===== src/rtl/mem_access_unit.sv =====
// Load/store front-end for a word-addressed data memory: byte-addressed CPU
// requests become word accesses, with read-modify-write for sub-word stores.
module mem_access_unit #(
  parameter int unsigned ADDR_W = 5
) (
  input  logic              clk,
  input  logic              rst_n,
  input  logic              req,
  input  logic [2:0]        op,
  input  logic [31:0]       addr,
  input  logic [31:0]       wdata,
  output logic [31:0]       rdata,
  output logic              done,
  output logic              err,
  output logic              busy,
  output logic [ADDR_W-1:0] mem_a,
  output logic [31:0]       mem_d,
  output logic              mem_we,
  input  logic [31:0]       mem_spo
);

  localparam int unsigned BA_W = ADDR_W + 2;

  localparam logic [1:0] S_IDLE   = 2'd0;
  localparam logic [1:0] S_ACCESS = 2'd1;
  localparam logic [1:0] S_WRITE  = 2'd2;
  localparam logic [1:0] S_DONE   = 2'd3;

  localparam logic [2:0] OP_LW  = 3'd0;
  localparam logic [2:0] OP_LH  = 3'd1;
  localparam logic [2:0] OP_LHU = 3'd2;
  localparam logic [2:0] OP_LB  = 3'd3;
  localparam logic [2:0] OP_LBU = 3'd4;
  localparam logic [2:0] OP_SW  = 3'd5;
  localparam logic [2:0] OP_SH  = 3'd6;
  localparam logic [2:0] OP_SB  = 3'd7;

  logic [1:0]      state_q, state_d;
  logic [2:0]      op_q, op_d;
  logic [BA_W-1:0] addr_q, addr_d;
  logic [15:0]     wdata_q, wdata_d;
  logic [31:0]     rdata_q, rdata_d;
  logic [31:0]     mem_d_q, mem_d_d;
  logic            mem_we_q, mem_we_d;
  logic            done_q, done_d;
  logic            err_q, err_d;
  logic            busy_q, busy_d;

  logic [7:0]      byte_c;
  logic [15:0]     half_c;
  logic [31:0]     load_c;
  logic [31:0]     merge_c;

  // Address bits above the word index alias and are deliberately dropped.
  logic            unused_addr;
  assign unused_addr = ^addr[31:BA_W];

  function automatic logic misaligned_f(input logic [2:0] o, input logic [1:0] a);
    logic m;
    m = 1'b0;
    case (o)
      OP_LW, OP_SW:         m = (a != 2'd0);
      OP_LH, OP_LHU, OP_SH: m = a[0];
      default:              m = 1'b0;
    endcase
    return m;
  endfunction

  // Lane selection / extension for loads and lane replacement for sub-word stores.
  always_comb begin
    byte_c  = mem_spo[7:0];
    half_c  = addr_q[1] ? mem_spo[31:16] : mem_spo[15:0];
    load_c  = mem_spo;
    merge_c = mem_spo;
    case (addr_q[1:0])
      2'd0:    byte_c = mem_spo[7:0];
      2'd1:    byte_c = mem_spo[15:8];
      2'd2:    byte_c = mem_spo[23:16];
      default: byte_c = mem_spo[31:24];
    endcase
    case (op_q)
      OP_LH:   load_c = {{16{half_c[15]}}, half_c};
      OP_LHU:  load_c = {16'h0000, half_c};
      OP_LB:   load_c = {{24{byte_c[7]}}, byte_c};
      OP_LBU:  load_c = {24'h000000, byte_c};
      default: load_c = mem_spo;
    endcase
    if (op_q == OP_SH) begin
      if (addr_q[1]) merge_c[31:16] = wdata_q;
      else           merge_c[15:0]  = wdata_q;
    end else begin
      case (addr_q[1:0])
        2'd0:    merge_c[7:0]   = wdata_q[7:0];
        2'd1:    merge_c[15:8]  = wdata_q[7:0];
        2'd2:    merge_c[23:16] = wdata_q[7:0];
        default: merge_c[31:24] = wdata_q[7:0];
      endcase
    end
  end

  // Next-state and registered-output logic; memory controls are set up one
  // edge early so they are valid throughout the ACCESS/WRITE cycle.
  always_comb begin
    state_d  = state_q;
    op_d     = op_q;
    addr_d   = addr_q;
    wdata_d  = wdata_q;
    rdata_d  = rdata_q;
    mem_d_d  = mem_d_q;
    mem_we_d = 1'b0;
    done_d   = 1'b0;
    err_d    = 1'b0;
    case (state_q)
      S_IDLE: begin
        if (req) begin
          op_d    = op;
          addr_d  = addr[BA_W-1:0];
          wdata_d = wdata[15:0];
          if (misaligned_f(op, addr[1:0])) begin
            state_d = S_DONE;
            done_d  = 1'b1;
            err_d   = 1'b1;
          end else begin
            state_d = S_ACCESS;
            if (op == OP_SW) begin
              mem_we_d = 1'b1;
              mem_d_d  = wdata;
            end
          end
        end
      end
      S_ACCESS: begin
        case (op_q)
          OP_SW: begin
            state_d = S_DONE;
            done_d  = 1'b1;
          end
          OP_SH, OP_SB: begin
            mem_d_d  = merge_c;
            mem_we_d = 1'b1;
            state_d  = S_WRITE;
          end
          default: begin
            rdata_d = load_c;
            state_d = S_DONE;
            done_d  = 1'b1;
          end
        endcase
      end
      S_WRITE: begin
        state_d = S_DONE;
        done_d  = 1'b1;
      end
      S_DONE: begin
        state_d = S_IDLE;
      end
      default: begin
        state_d = S_IDLE;
      end
    endcase
    busy_d = (state_d != S_IDLE);
  end

  always_ff @(posedge clk or negedge rst_n) begin
    if (!rst_n) begin
      state_q  <= S_IDLE;
      op_q     <= 3'd0;
      addr_q   <= BA_W'(0);
      wdata_q  <= 16'h0000;
      rdata_q  <= 32'h0;
      mem_d_q  <= 32'h0;
      mem_we_q <= 1'b0;
      done_q   <= 1'b0;
      err_q    <= 1'b0;
      busy_q   <= 1'b0;
    end else begin
      state_q  <= state_d;
      op_q     <= op_d;
      addr_q   <= addr_d;
      wdata_q  <= wdata_d;
      rdata_q  <= rdata_d;
      mem_d_q  <= mem_d_d;
      mem_we_q <= mem_we_d;
      done_q   <= done_d;
      err_q    <= err_d;
      busy_q   <= busy_d;
    end
  end

  assign rdata  = rdata_q;
  assign done   = done_q;
  assign err    = err_q;
  assign busy   = busy_q;
  assign mem_a  = addr_q[BA_W-1:2];
  assign mem_d  = mem_d_q;
  assign mem_we = mem_we_q;

endmodule

===== config.mk =====
export PLATFORM = asap7
export DESIGN_NAME = mem_access_unit
export DESIGN_NICKNAME = d
export VERILOG_FILES = /design/src/rtl/mem_access_unit.sv
export SDC_FILE = /design/constraint.sdc
export NUM_CORES = 1
export LEC_CHECK = 0
export ABC_AREA = 0
export BUFFER_PORTS_ARGS = -buffer_cell BUFx4_ASAP7_75t_R
export CAP_MARGIN = 25
export CORE_MARGIN = 0.5
export CORE_UTILIZATION = 59
export CORNER = WC
export DETAILED_ROUTE_END_ITERATION = 6
export MAX_ROUTING_LAYER = M5
export PLACE_DENSITY_LB_ADDON = 0.12
export SETUP_SLACK_MARGIN = 30.0
export SLEW_MARGIN = 20
export SYNTH_ARGS = -nofsm -noshare
export SYNTH_HDL_FRONTEND = slang
export SYNTH_SLANG_ARGS = --single-unit

===== constraint.sdc =====
# times in ps, capacitances in fF
create_clock -name clk -period 1120 [get_ports clk]
set_input_delay 112 -clock clk [delete_from_list [all_inputs] [get_ports clk]]
set_output_delay 112 -clock clk [all_outputs]
set_load 2 [all_outputs]

## After elaboration in Yosys (flattened, before gate mapping)

Cells that the tools add are included.

- Flip-flop bits (word level): 96
- Bits in latches: 0
- Memory bits (writable): 0
- Memory bits (read-only): 0
- Input port bits: 102
- Output and inout bits: 73
- Logic and storage cells: 77
- Memories: 0

- Add/subtract/negate cells: 0
- $mul: 0
- Div/mod/pow operators: 0
- Magnitude comparators: 0
- Eq/ne operators: 20
- Shift-type cells: 0
- Multiplexer cells: 32
- Bitwise operators: 1
- Reduce and logical (&&, ||, !) cells: 14

Operators with widths:

| cell | count |
|---|---|
| $mux 32 | 5 |
| $pmux 32 s4 | 1 |
| $pmux 32 s2 | 1 |
| $mux 16 | 3 |
| $mux 8 | 4 |
| $pmux 8 s3 | 1 |
| $eq 3x3->1 const B | 6 |
| $mux 1 | 11 |
| $eq 3x2->1 const B | 3 |
| $reduce_or 3->1 | 3 |
| $ne 2x2->1 const B | 4 |
| $pmux 2 s4 | 1 |
| $eq 2x2->1 const B | 3 |
| $eq 3x1->1 const B | 2 |
| $reduce_bool 2->1 | 3 |
| $reduce_and 5->1 | 1 |
| $eq 2x1->1 const B | 2 |
| $logic_not 2->1 | 2 |
| $mux 2 | 2 |
| $pmux 1 s2 | 2 |
| $reduce_and 2->1 | 2 |
| $reduce_or 2->1 | 2 |
| $logic_not 3->1 | 1 |
| $pmux 1 s3 | 1 |
| $not 1->1 | 1 |

## Logic depth before layout (Yosys ltp)

Gate-level depths: netlist of the first run.

- Depth after elaboration: 9
- Depth in mapped cells: 8

## Worst setup path after synthesis of the first run

OpenSTA, ideal clock, no wires.

- Kind: reg2reg
- From: reg state_q[1]
- To: reg mem_d_q[28] (netlist: mem_d[28])
- Setup time: 34.3 ps
- Arrival time: 396.0 ps
- Path slack: 689.7 ps
- Stages on the path, launching flop included: 8
- Path through: DFFASRHQNx1 > AND3x1 > BUFx6f > AND5x2 > NOR2x2 > INVx2 > OA21x2 > AO22x2

- Cells in the longest elaborated chain, start to end: 3

RTL lines:

| element | line | source |
|---|---|---|
| start: declaration | 38 | `logic [1:0] state_q, state_d;` |
| start signal: assignment | 177 | `state_q <= state_d;` |
| $eq 2x1->1 or $logic_not 2->1 (tied branches) | 113 | `case (state_q)` |
| $ne 2x2->1 (no source line) or $reduce_bool 2->1 (tied branches) | n/a |  |
| $reduce_and 5->1 (no source line) | n/a |  |
| end signal: assignment | 182 | `mem_d_q <= mem_d_d;` |
| end: declaration | 43 | `logic [31:0] mem_d_q, mem_d_d;` |

Parallel ways exist; a longest one is shown, timed or not.
A chain may end at the register's enable or synchronous reset.

## Final worst setup path of the first run

- From: reg op_q[2]
- To: reg mem_d_q[27] (netlist: mem_d[27])

- Cells in the longest elaborated chain, start to end: 4

RTL lines:

| element | line | source |
|---|---|---|
| start: declaration | 39 | `logic [2:0] op_q, op_d;` |
| start signal: assignment | 178 | `op_q <= op_d;` |
| $eq 3x3->1 (on tied branches) | 88, 133 |  |
| $reduce_or 2->1 or $mux 32 (tied branches) | n/a |  |
| $ne 2x2->1 (no source line) or $mux 32 (tied branches) | n/a |  |
| $reduce_and 5->1 (no source line) or $pmux 32 s2 (tied branches) | n/a |  |

Parallel ways exist; a longest one is shown, timed or not. The select of a mux whose other input is x is not followed.

==> results of run 1 <==
[kinds of logic after synthesis]
kind of cell	after synthesis
other	1
buffers and inverters	148
flip-flops	96
AND/OR/NAND/NOR	162
XOR/XNOR	2
AO/OA/AOI/OAI	236
[layout by cell type (no fill, tap or decap)]
cell and n:
BUFx4 158, DFFASRHQNx1 96, TIEHIx1 96, INVx1 92
AO21x1 72, NOR2x1 58, NAND2x1 38, AO221x1 38
OA21x2 35, AOI22x1 34, AND3x1 24, AND2x2 22
OA211x2 17, OAI21x1 13, OR3x1 11, AOI21x1 10
AO222x2 7, BUFx2 7, OR2x2 6, AO22x1 6
BUFx6f 4, INVx2 2, AO32x1 2, INVx5 2
BUFx10 2, BUFx4f 2, BUFx3 2, AND4x1 1
AND5x2 1, NOR2x2 1, OA22x2 1, XNOR2x2 1
XOR2x2 1, AO22x2 1, INVx6 1, INVx3 1
INVx4 1
[area by class of cell]
class	count	share of cell area, %
clock buffer	11	1.105
clock inverter	5	0.4449
inverter	94	3.829
multi-input combinational	400	39.15
sequential	96	33.65
tap	88	2.373
tie	96	3.882
timing repair buffer	164	15.57
[where the power goes]
group	leakage, nW	total [mW]	switching, mW	internal (mW)
combinational	773	0.333	0.166	0.167
sequential	235	0.175	0.0357	0.139
clock	28.2	0.0450	0.0278	0.0171
[per-layer routing]
layer / up-vias / global-route usage [%] / wire, um
M7: - / - / 0
M1: 2561 / - / -
M4: 107 / 2.959 / 294
M3: 715 / 27.73 / 989
M6: 0 / - / 0
M5: 0 / 4.826 / 85
M2: 3736 / 34.62 / 671
[sequential cells by signal, indices dropped and copies added (netlist names), 2 cells and up]
| register | flops |
|---|---|
| mem_d | 32 |
| rdata | 32 |
| wdata_q | 16 |
| addr_q | 7 |
| op_q | 3 |
| state_q | 2 |
[final timing paths]
kind / slack [ps] / depth (start not counted) / endpoint
min in group clk: 49 / 2 / addr_q[4]
max in group asynchronous: 834 / 4 / state_q[0]
max: 368 / 6 / mem_d[27]
min: 42 / 1 / rdata[27]
min reg2reg: 83 / 1 / rdata[27]
max reg2reg: 368 / 6 / mem_d[27]
[metrics by stage]
stage	power, mW	util (%)	hold slack, ps
global route	0.5723	75.26	42.12
finish	0.5535	75.26	42.13
global placement	0.4981	73.33	82.90
detailed placement	0.5036	73.33	83.48
floorplan	0.4288	-	79.72
CTS	0.5478	74.49	46.28
==> qor.csv, run 1 <==
metric,value,unit
area.sequential,36.39,um2
cts_buffers,9,
synth-main-ff-cell,DFFASRHQNx1,
synth_compound_area_share,31.57,%
path_cells,NOR2x1 -> AND3x1 -> NOR2x2 -> BUFx2 -> AO221x1 -> OA21x2,
die_h,13.17,um
gp_congestion,0.6469,
dp_hpwl,1518,um
grt_max_degree,62,
drive_gt1_share,31.76,%
clk-insertion-delay-late,98,ps
cp.required,1198,ps
hold_viol_final,0,
nNetsFinal,963,
multiInputGateArea,42.34,um2
track_usage,18.54,%
clk_pin_slew,45,ps
syn_area,87.33,um2
syn2layout_area_growth,23.84,%
cts-resized-gates,0,
ys_seq_area_share,41.67,%
final_area,108.2,um2
die_area,173.3,um2
finalCritPeriodShare,67.12,%
drtPass1Iterations,5,
cts_sinks,96,
setup_violations,0,
maxSlewViolCount,0,
crit_family,simple AND/OR/NAND/NOR gates,
dp.cells,930,
synth-async-reset-ratio,100.0,%
cpMaxStageDelayCell,DFFASRHQNx1,
cts-root-buf,BUFx4,
yosysTopAreaCell,DFFASRHQNx1,
tns,0,ps
cts-htree-levels,3,
drt-total-wl,2042,um
maxCapViolCount,0,
io_buffers,149,
cellPowerDensity,5117,nW/um2
synthAdderAreaFrac,0,%
synth_seq_cells,96,
ys_warn_count,1,
tightest_slew,235.9,ps
drt-wirelength-per-cell,2.140,um
antenna_left,0,
grt_pass1_wl,3180,um
cp-startpoint,op_q[2],
final_cells,954,
die_w,13.17,um
synth_top_area_share,41.67,%
synth.most_common_cell,DFFASRHQNx1,
initial_core_util,60.78,%
setup.worst_path.class,reg2reg,
design.core.area,143.7,um2
path_buf_inv,1,
avgSynthCellArea,0.1354,um2
cts_hold_buf,0,
arrival,829,ps
crit_path_end_kind,register,
synth-simple-area-share,16.54,%
status,"finished, final reports clean",
p_leak,1036,nW
placed_area,105.4,um2
postCtsSetupBuffers,0,
rows,44,
setup_slack,368.3,ps
io_pins,175,
tritoncts,built,
vias,7119,
fmax,1.330,GHz
peakVddDrop,1.900,mV
num-fill-cells,740,
cpPeakStageDelay,189,ps
pre_cts_ws,391.6,ps
timing.rr.start,op_q[2],
grt_remaining_overflow,0,
synth_xor_area_share,0.3673,%
synth_area_leaders,"DFFASRHQNx1 42%, AO21x1 7.2%, AO221x1 6.3%, NOR2x1 5.8%, AOI22x1 5.7%",
cp_max_fo,24,
hold_path_class,in2async,
crit_path_start_kind,register,
rsz0062_at_grt,no,
min_period,751.7,ps
clockBufferDepth,2,
antenna_cells,0,
synth_comb_area_leader,compound AO/OA/AOI/OAI gates,
syn_inst,645,
synthTopCellsByCount,"96 x DFFASRHQNx1, 92 x INVx1, 72 x AO21x1",
via_per_inst,7.462,
maxSlewHeadroom,26.28,%
fin_skew,7.123,ps
drc,0,
grt_pass1_vias,6346,
drt_iter0_drc,292,
ys_types,32,
Note: power is estimated with default switching activity, not from simulation.
==> run 2: changes to the inputs <==
--- a/config.mk
+++ b/config.mk
@@ -9,7 +9,7 @@
 export BUFFER_PORTS_ARGS = -buffer_cell BUFx4_ASAP7_75t_R
 export CAP_MARGIN = 25
 export CORE_MARGIN = 0.5
-export CORE_UTILIZATION = 59
+export CORE_UTILIZATION = 49
 export CORNER = WC
 export DETAILED_ROUTE_END_ITERATION = 6
 export MAX_ROUTING_LAYER = M5
==> constraint.sdc (replaced) <==
# times in ps, capacitances in fF
create_clock -name clk -period 600 [get_ports clk]
set_input_delay 60 -clock clk [delete_from_list [all_inputs] [get_ports clk]]
set_output_delay 60 -clock clk [all_outputs]
set_load 2 [all_outputs]
==> run 2 against run 1 <==
  * Flip-flop and latch count stayed put
  * Global-route usage shrank 2.0 points
  * Count of clock-buffer cells in the layout is 3 higher
  * Clock skew fell by 0.60 ps
  * Combinational power is 92% higher
  * Die area is 19% higher
  * Clock power is 96% higher
  * Sequential share of layout area decreased by 0.80 points
  * Wire length up 6.2%
  * Register-to-register slack got worse by 270 ps
==> qor.csv, run 2 (synthesis results as in run 1) <==
metric,value,unit
gr-max-usage-layer,M2,
antenna_left,0,
num-fill-cells,1006,
cp.required,692,ps
drive_gt1_share,33.89,%
syn2layout_area_growth,26.85,%
via_per_inst,7.299,
cellPowerDensity,9441,nW/um2
cts-htree-levels,3,
mostFrequentLayoutCells,"158 x BUFx4, 96 x DFFASRHQNx1, 96 x TIEHIx1",
dp_hpwl,1624,um
grt_remaining_overflow,0,
gp_congestion,0.6599,
maxSlewViolCount,0,
multiInputGateArea,42.34,um2
grt_pass1_wl,3342,um
cts_buffers,9,
clockBufferDepth,2,
crit_path_start_kind,register,
setup_violations,0,
cp_max_fo,16,
grt_pass1_vias,6493,
drtPass1Iterations,4,
status,"finished, final reports clean",
track_usage,16.57,%
hold_viol_final,0,
area.sequential,36.39,um2
drt-total-wl,2168,um
drt_iter0_drc,226,
nNetsFinal,992,
placed_area,106.7,um2
grt_use_m4,2.821,%
tightest_slew,226.8,ps
drt-wirelength-per-cell,2.185,um
min_period,501.7,ps
grtUsagem2,30.21,%
initial_core_util,49.69,%
maxCapViolCount,0,
cts-root-buf,BUFx4,
rsz0062_at_grt,no,
vias,7241,
ff2ff_setup_slack,98,ps
fin_skew,6.522,ps
maxSlewHeadroom,29.14,%
arrival,594,ps
reg2reg_to,mem_d[3],
grt_max_degree,55,
crit_path_end_kind,register,
clk-insertion-delay-late,96,ps
tns,0,ps
rows,49,
layout_commonest_cell,BUFx4,
die_area,205.9,um2
total_power,1.046,mW
io_pins,175,
drc,0,
p_leak,1075,nW
die_h,14.35,um
final_area,110.8,um2
die_w,14.35,um
io_buffers,149,
setup.worst_path.class,reg2reg,
hold_path_class,in2async,
timing.rr.start,addr_q[1],
grtUsagem3,25.45,%
setup_slack,98.28,ps
clk_pin_slew,41,ps
peakVddDrop,2.454,mV
antenna_cells,0,
pre_cts_ws,110.5,ps
reg2reg_depth,5,
tritoncts,built,
fmax,1.993,GHz
finalCritPeriodShare,83.62,%
design.core.area,175.7,um2
cts_sinks,96,
[run 2: cell count changes in the layout (fill, tap and decap cells not counted), sizes merged]
cell  delta
BUF     +32
INV      -4
[run 2: report_power, final]
group	internal, mW	switching (mW)	total, mW
Combinational	0.317	0.320	0.638
Clock	0.0398	0.0482	0.0880
Sequential	0.260	0.0602	0.320
Total	0.616	0.428	1.05
[run 2: how the worst max path moves through the flow]
stage / depth (start not counted) / slack [ps] / startpoint / endpoint
after floorplan: 7 / 170 / state_q[1] / mem_d[28]
after global placement: 5 / 116 / addr_q[1] / mem_d[2]
after detailed placement: 5 / 111 / addr_q[1] / mem_d[3]
after CTS: 5 / 107 / addr_q[1] / mem_d[5]
after global routing: 5 / 79 / addr_q[1] / mem_d[4]
final: 5 / 98 / addr_q[1] / mem_d[3]
[run 2: routing by layer]
metal / vias up / wire, um
M3: 620 / 1067
M1: 2618 / -
M2: 3903 / 770
M5: 0 / 80
M6: 0 / 0
M4: 100 / 250
M7: - / 0
[run 2: final cells by class]
| class | instances | area share [%] |
|---|---|---|
| Clock inverter | 1 | 0.09213 |
| Multi-Input combinational cell | 400 | 38.22 |
| Sequential cell | 96 | 32.85 |
| Tap cell | 98 | 2.580 |
| Tie cell | 96 | 3.790 |
| Timing Repair Buffer | 193 | 17.24 |
| Inverter | 94 | 3.738 |
| Clock buffer | 14 | 1.487 |
[run 2: repair_timing]
action	CTS	global route
endpoints found under the setup margin	0	0
gates resized for setup	0	0
hold buffers	10	14
setup buffers	0	0
hold endpoints to repair	54	14
[run 2: per-stage QoR]
step,hold slack (ps),instances,util [%]
after floorplan,31.75,740,-
after global placement,83.08,951,60.71
after detailed placement,83.88,951,60.71
after CTS,0.006453,976,62.12
after global routing,0.7601,992,63.03
final,8.004,992,63.03
[run 2: critical path, cell delays in order, from the launching register on]
cell and delay, ps:
DFFASRHQNx1 151, BUFx2 87, AOI22x1 123, NOR2x1 45, AO21x1 41, AO221x1 45
==> run 3: changes to the inputs <==
==> constraint.sdc (replaced) <==
# times in ps, capacitances in fF
create_clock -name clk -period 450 [get_ports clk]
set_input_delay 45 -clock clk [delete_from_list [all_inputs] [get_ports clk]]
set_output_delay 45 -clock clk [all_outputs]
set_load 2 [all_outputs]
==> run 3 against run 2 <==
  * Utilization increased by 3.5 points
  * Setup slack worse by 71 ps
  * Cell area up 5.6%
  * Cell count is 6.4% higher
  * Fmax rose by 19%
  * Clock power rose by 35%
  * Wire length up 3.2%
  * Sequential power increased by 32%
  * Critical path depth increased by 1
  * Combinational power rose by 43%
  * Via count rose by 2.1%
  * Largest power group unchanged
==> qor.csv, run 3 (synthesis results as in run 1) <==
metric,value,unit
status,"finished, final reports clean",
io_buffers,149,
grt_pass1_vias,6777,
final_area,117.0,um2
io_pins,175,
tns,0,ps
clockBufferDepth,2,
drt-total-wl,2237,um
drc,0,
drive_gt1_share,38.98,%
drt-wirelength-per-cell,2.120,um
fin_skew,7.940,ps
drt_iter0_drc,225,
routedLengthm2,795,um
track_usage,17.14,%
m4RoutedLength,245,um
cp_max_fo,8,
nNetsFinal,1054,
drtPass1Iterations,4,
antenna_left,0,
hold_ws,7.816,ps
clk_pin_slew,46,ps
die_w,14.35,um
cellPowerDensity,12430,nW/um2
initial_core_util,49.69,%
die_area,205.9,um2
finalCritPeriodShare,93.96,%
cts-root-buf,BUFx4,
grt_pass1_wl,3484,um
vias,7395,
maxSlewViolCount,0,
clk-insertion-delay-late,99,ps
peakVddDrop,4.327,mV
placed_area,108.4,um2
min_period,422.8,ps
grt_remaining_overflow,0,
antenna_cells,0,
ff2ff_setup_slack,27,ps
rows,49,
setup.worst_path.class,reg2reg,
tightest_slew,162.0,ps
mostFrequentLayoutCells,"158 x BUFx4, 96 x DFFASRHQNx1, 96 x TIEHIx1",
tritoncts,built,
crit_path_start_kind,register,
die_h,14.35,um
hold_path_class,in2reg,
cts_sinks,96,
gp_congestion,0.6724,
maxCapViolCount,0,
via_per_inst,7.009,
cts_buffers,9,
cp.required,544,ps
fmax,2.365,GHz
wl_m3,1111,um
grt_max_degree,57,
hold_viol_final,0,
arrival,516,ps
final_cells,1055,
dp_hpwl,1652,um
crit_path_end_kind,register,
setup_violations,0,
design.core.area,175.7,um2
maxSlewHeadroom,49.39,%
cts-htree-levels,3,
dp.cells,966,
p_leak,1166,nW
rsz0062_at_grt,yes,
syn2layout_area_growth,33.97,%
layout_commonest_cell,BUFx4,
==> run 3: layer usage <==
layer,track usage [%],part of all wire (%)
M6,-,0
M2,31.42,36
M5,3.886,3.8
M4,2.840,11
M7,-,0
M3,26.40,50
==> run 3: timing repair <==
item | 4_1_cts | 5_1_grt
gates resized for setup | 6 | 13
setup endpoints to repair | 36 | 60
pin swaps | 0 | 5
endpoints found under the hold margin | 104 | 50
hold buffers | 44 | 13
setup buffers | 0 | 12
gates cloned | 0 | 2
==> run 3: final timing paths <==
kind                            from  depth (start not counted)          end
max in group asynchronous      rst_n                          6   wdata_q[6]
min in group asynchronous      rst_n                          4  wdata_q[12]
max                          op_q[1]                          6     rdata[2]
min reg2reg                rdata[18]                          1    rdata[18]
min                         wdata[1]                          3   wdata_q[1]
max reg2reg                  op_q[1]                          6     rdata[2]
==> run 3: area by class of cell <==
class	instances	area (um2)
Fill cell	937	58.74
Multi-Input combinational cell	401	42.87
Sequential cell	96	36.39
Timing Repair Buffer	254	24.49
Tie cell	96	4.199
Inverter	94	4.184
Tap cell	98	2.858
Clock buffer	12	1.400
Clock inverter	4	0.6124
==> run 3: report_power, final <==
part           switching [mW]  internal (mW)
clock                  0.0700         0.0491
sequential             0.0766          0.346
combinational           0.449          0.462
==> run 3: per-stage QoR <==
step | worst slack [ps] | util [%] | power [mW]
6_report | 27.19 | 66.58 | 1.454
5_1_grt | 21.39 | 66.58 | 1.507
4_1_cts | 20.20 | 64.78 | 1.420
3_5_place_dp | 25.98 | 61.67 | 1.292
3_3_place_gp | 22.69 | 61.67 | 1.280
2_1_floorplan | 30.85 | - | 1.067
==> run 3: worst max-delay path: stages, from the launching register on <==
cell and delay [ps]:
DFFASRHQNx1 121, BUFx6f 45, AND2x2 43, AND3x1 31
OR3x2 68, AO222x2 70, OA21x2 38
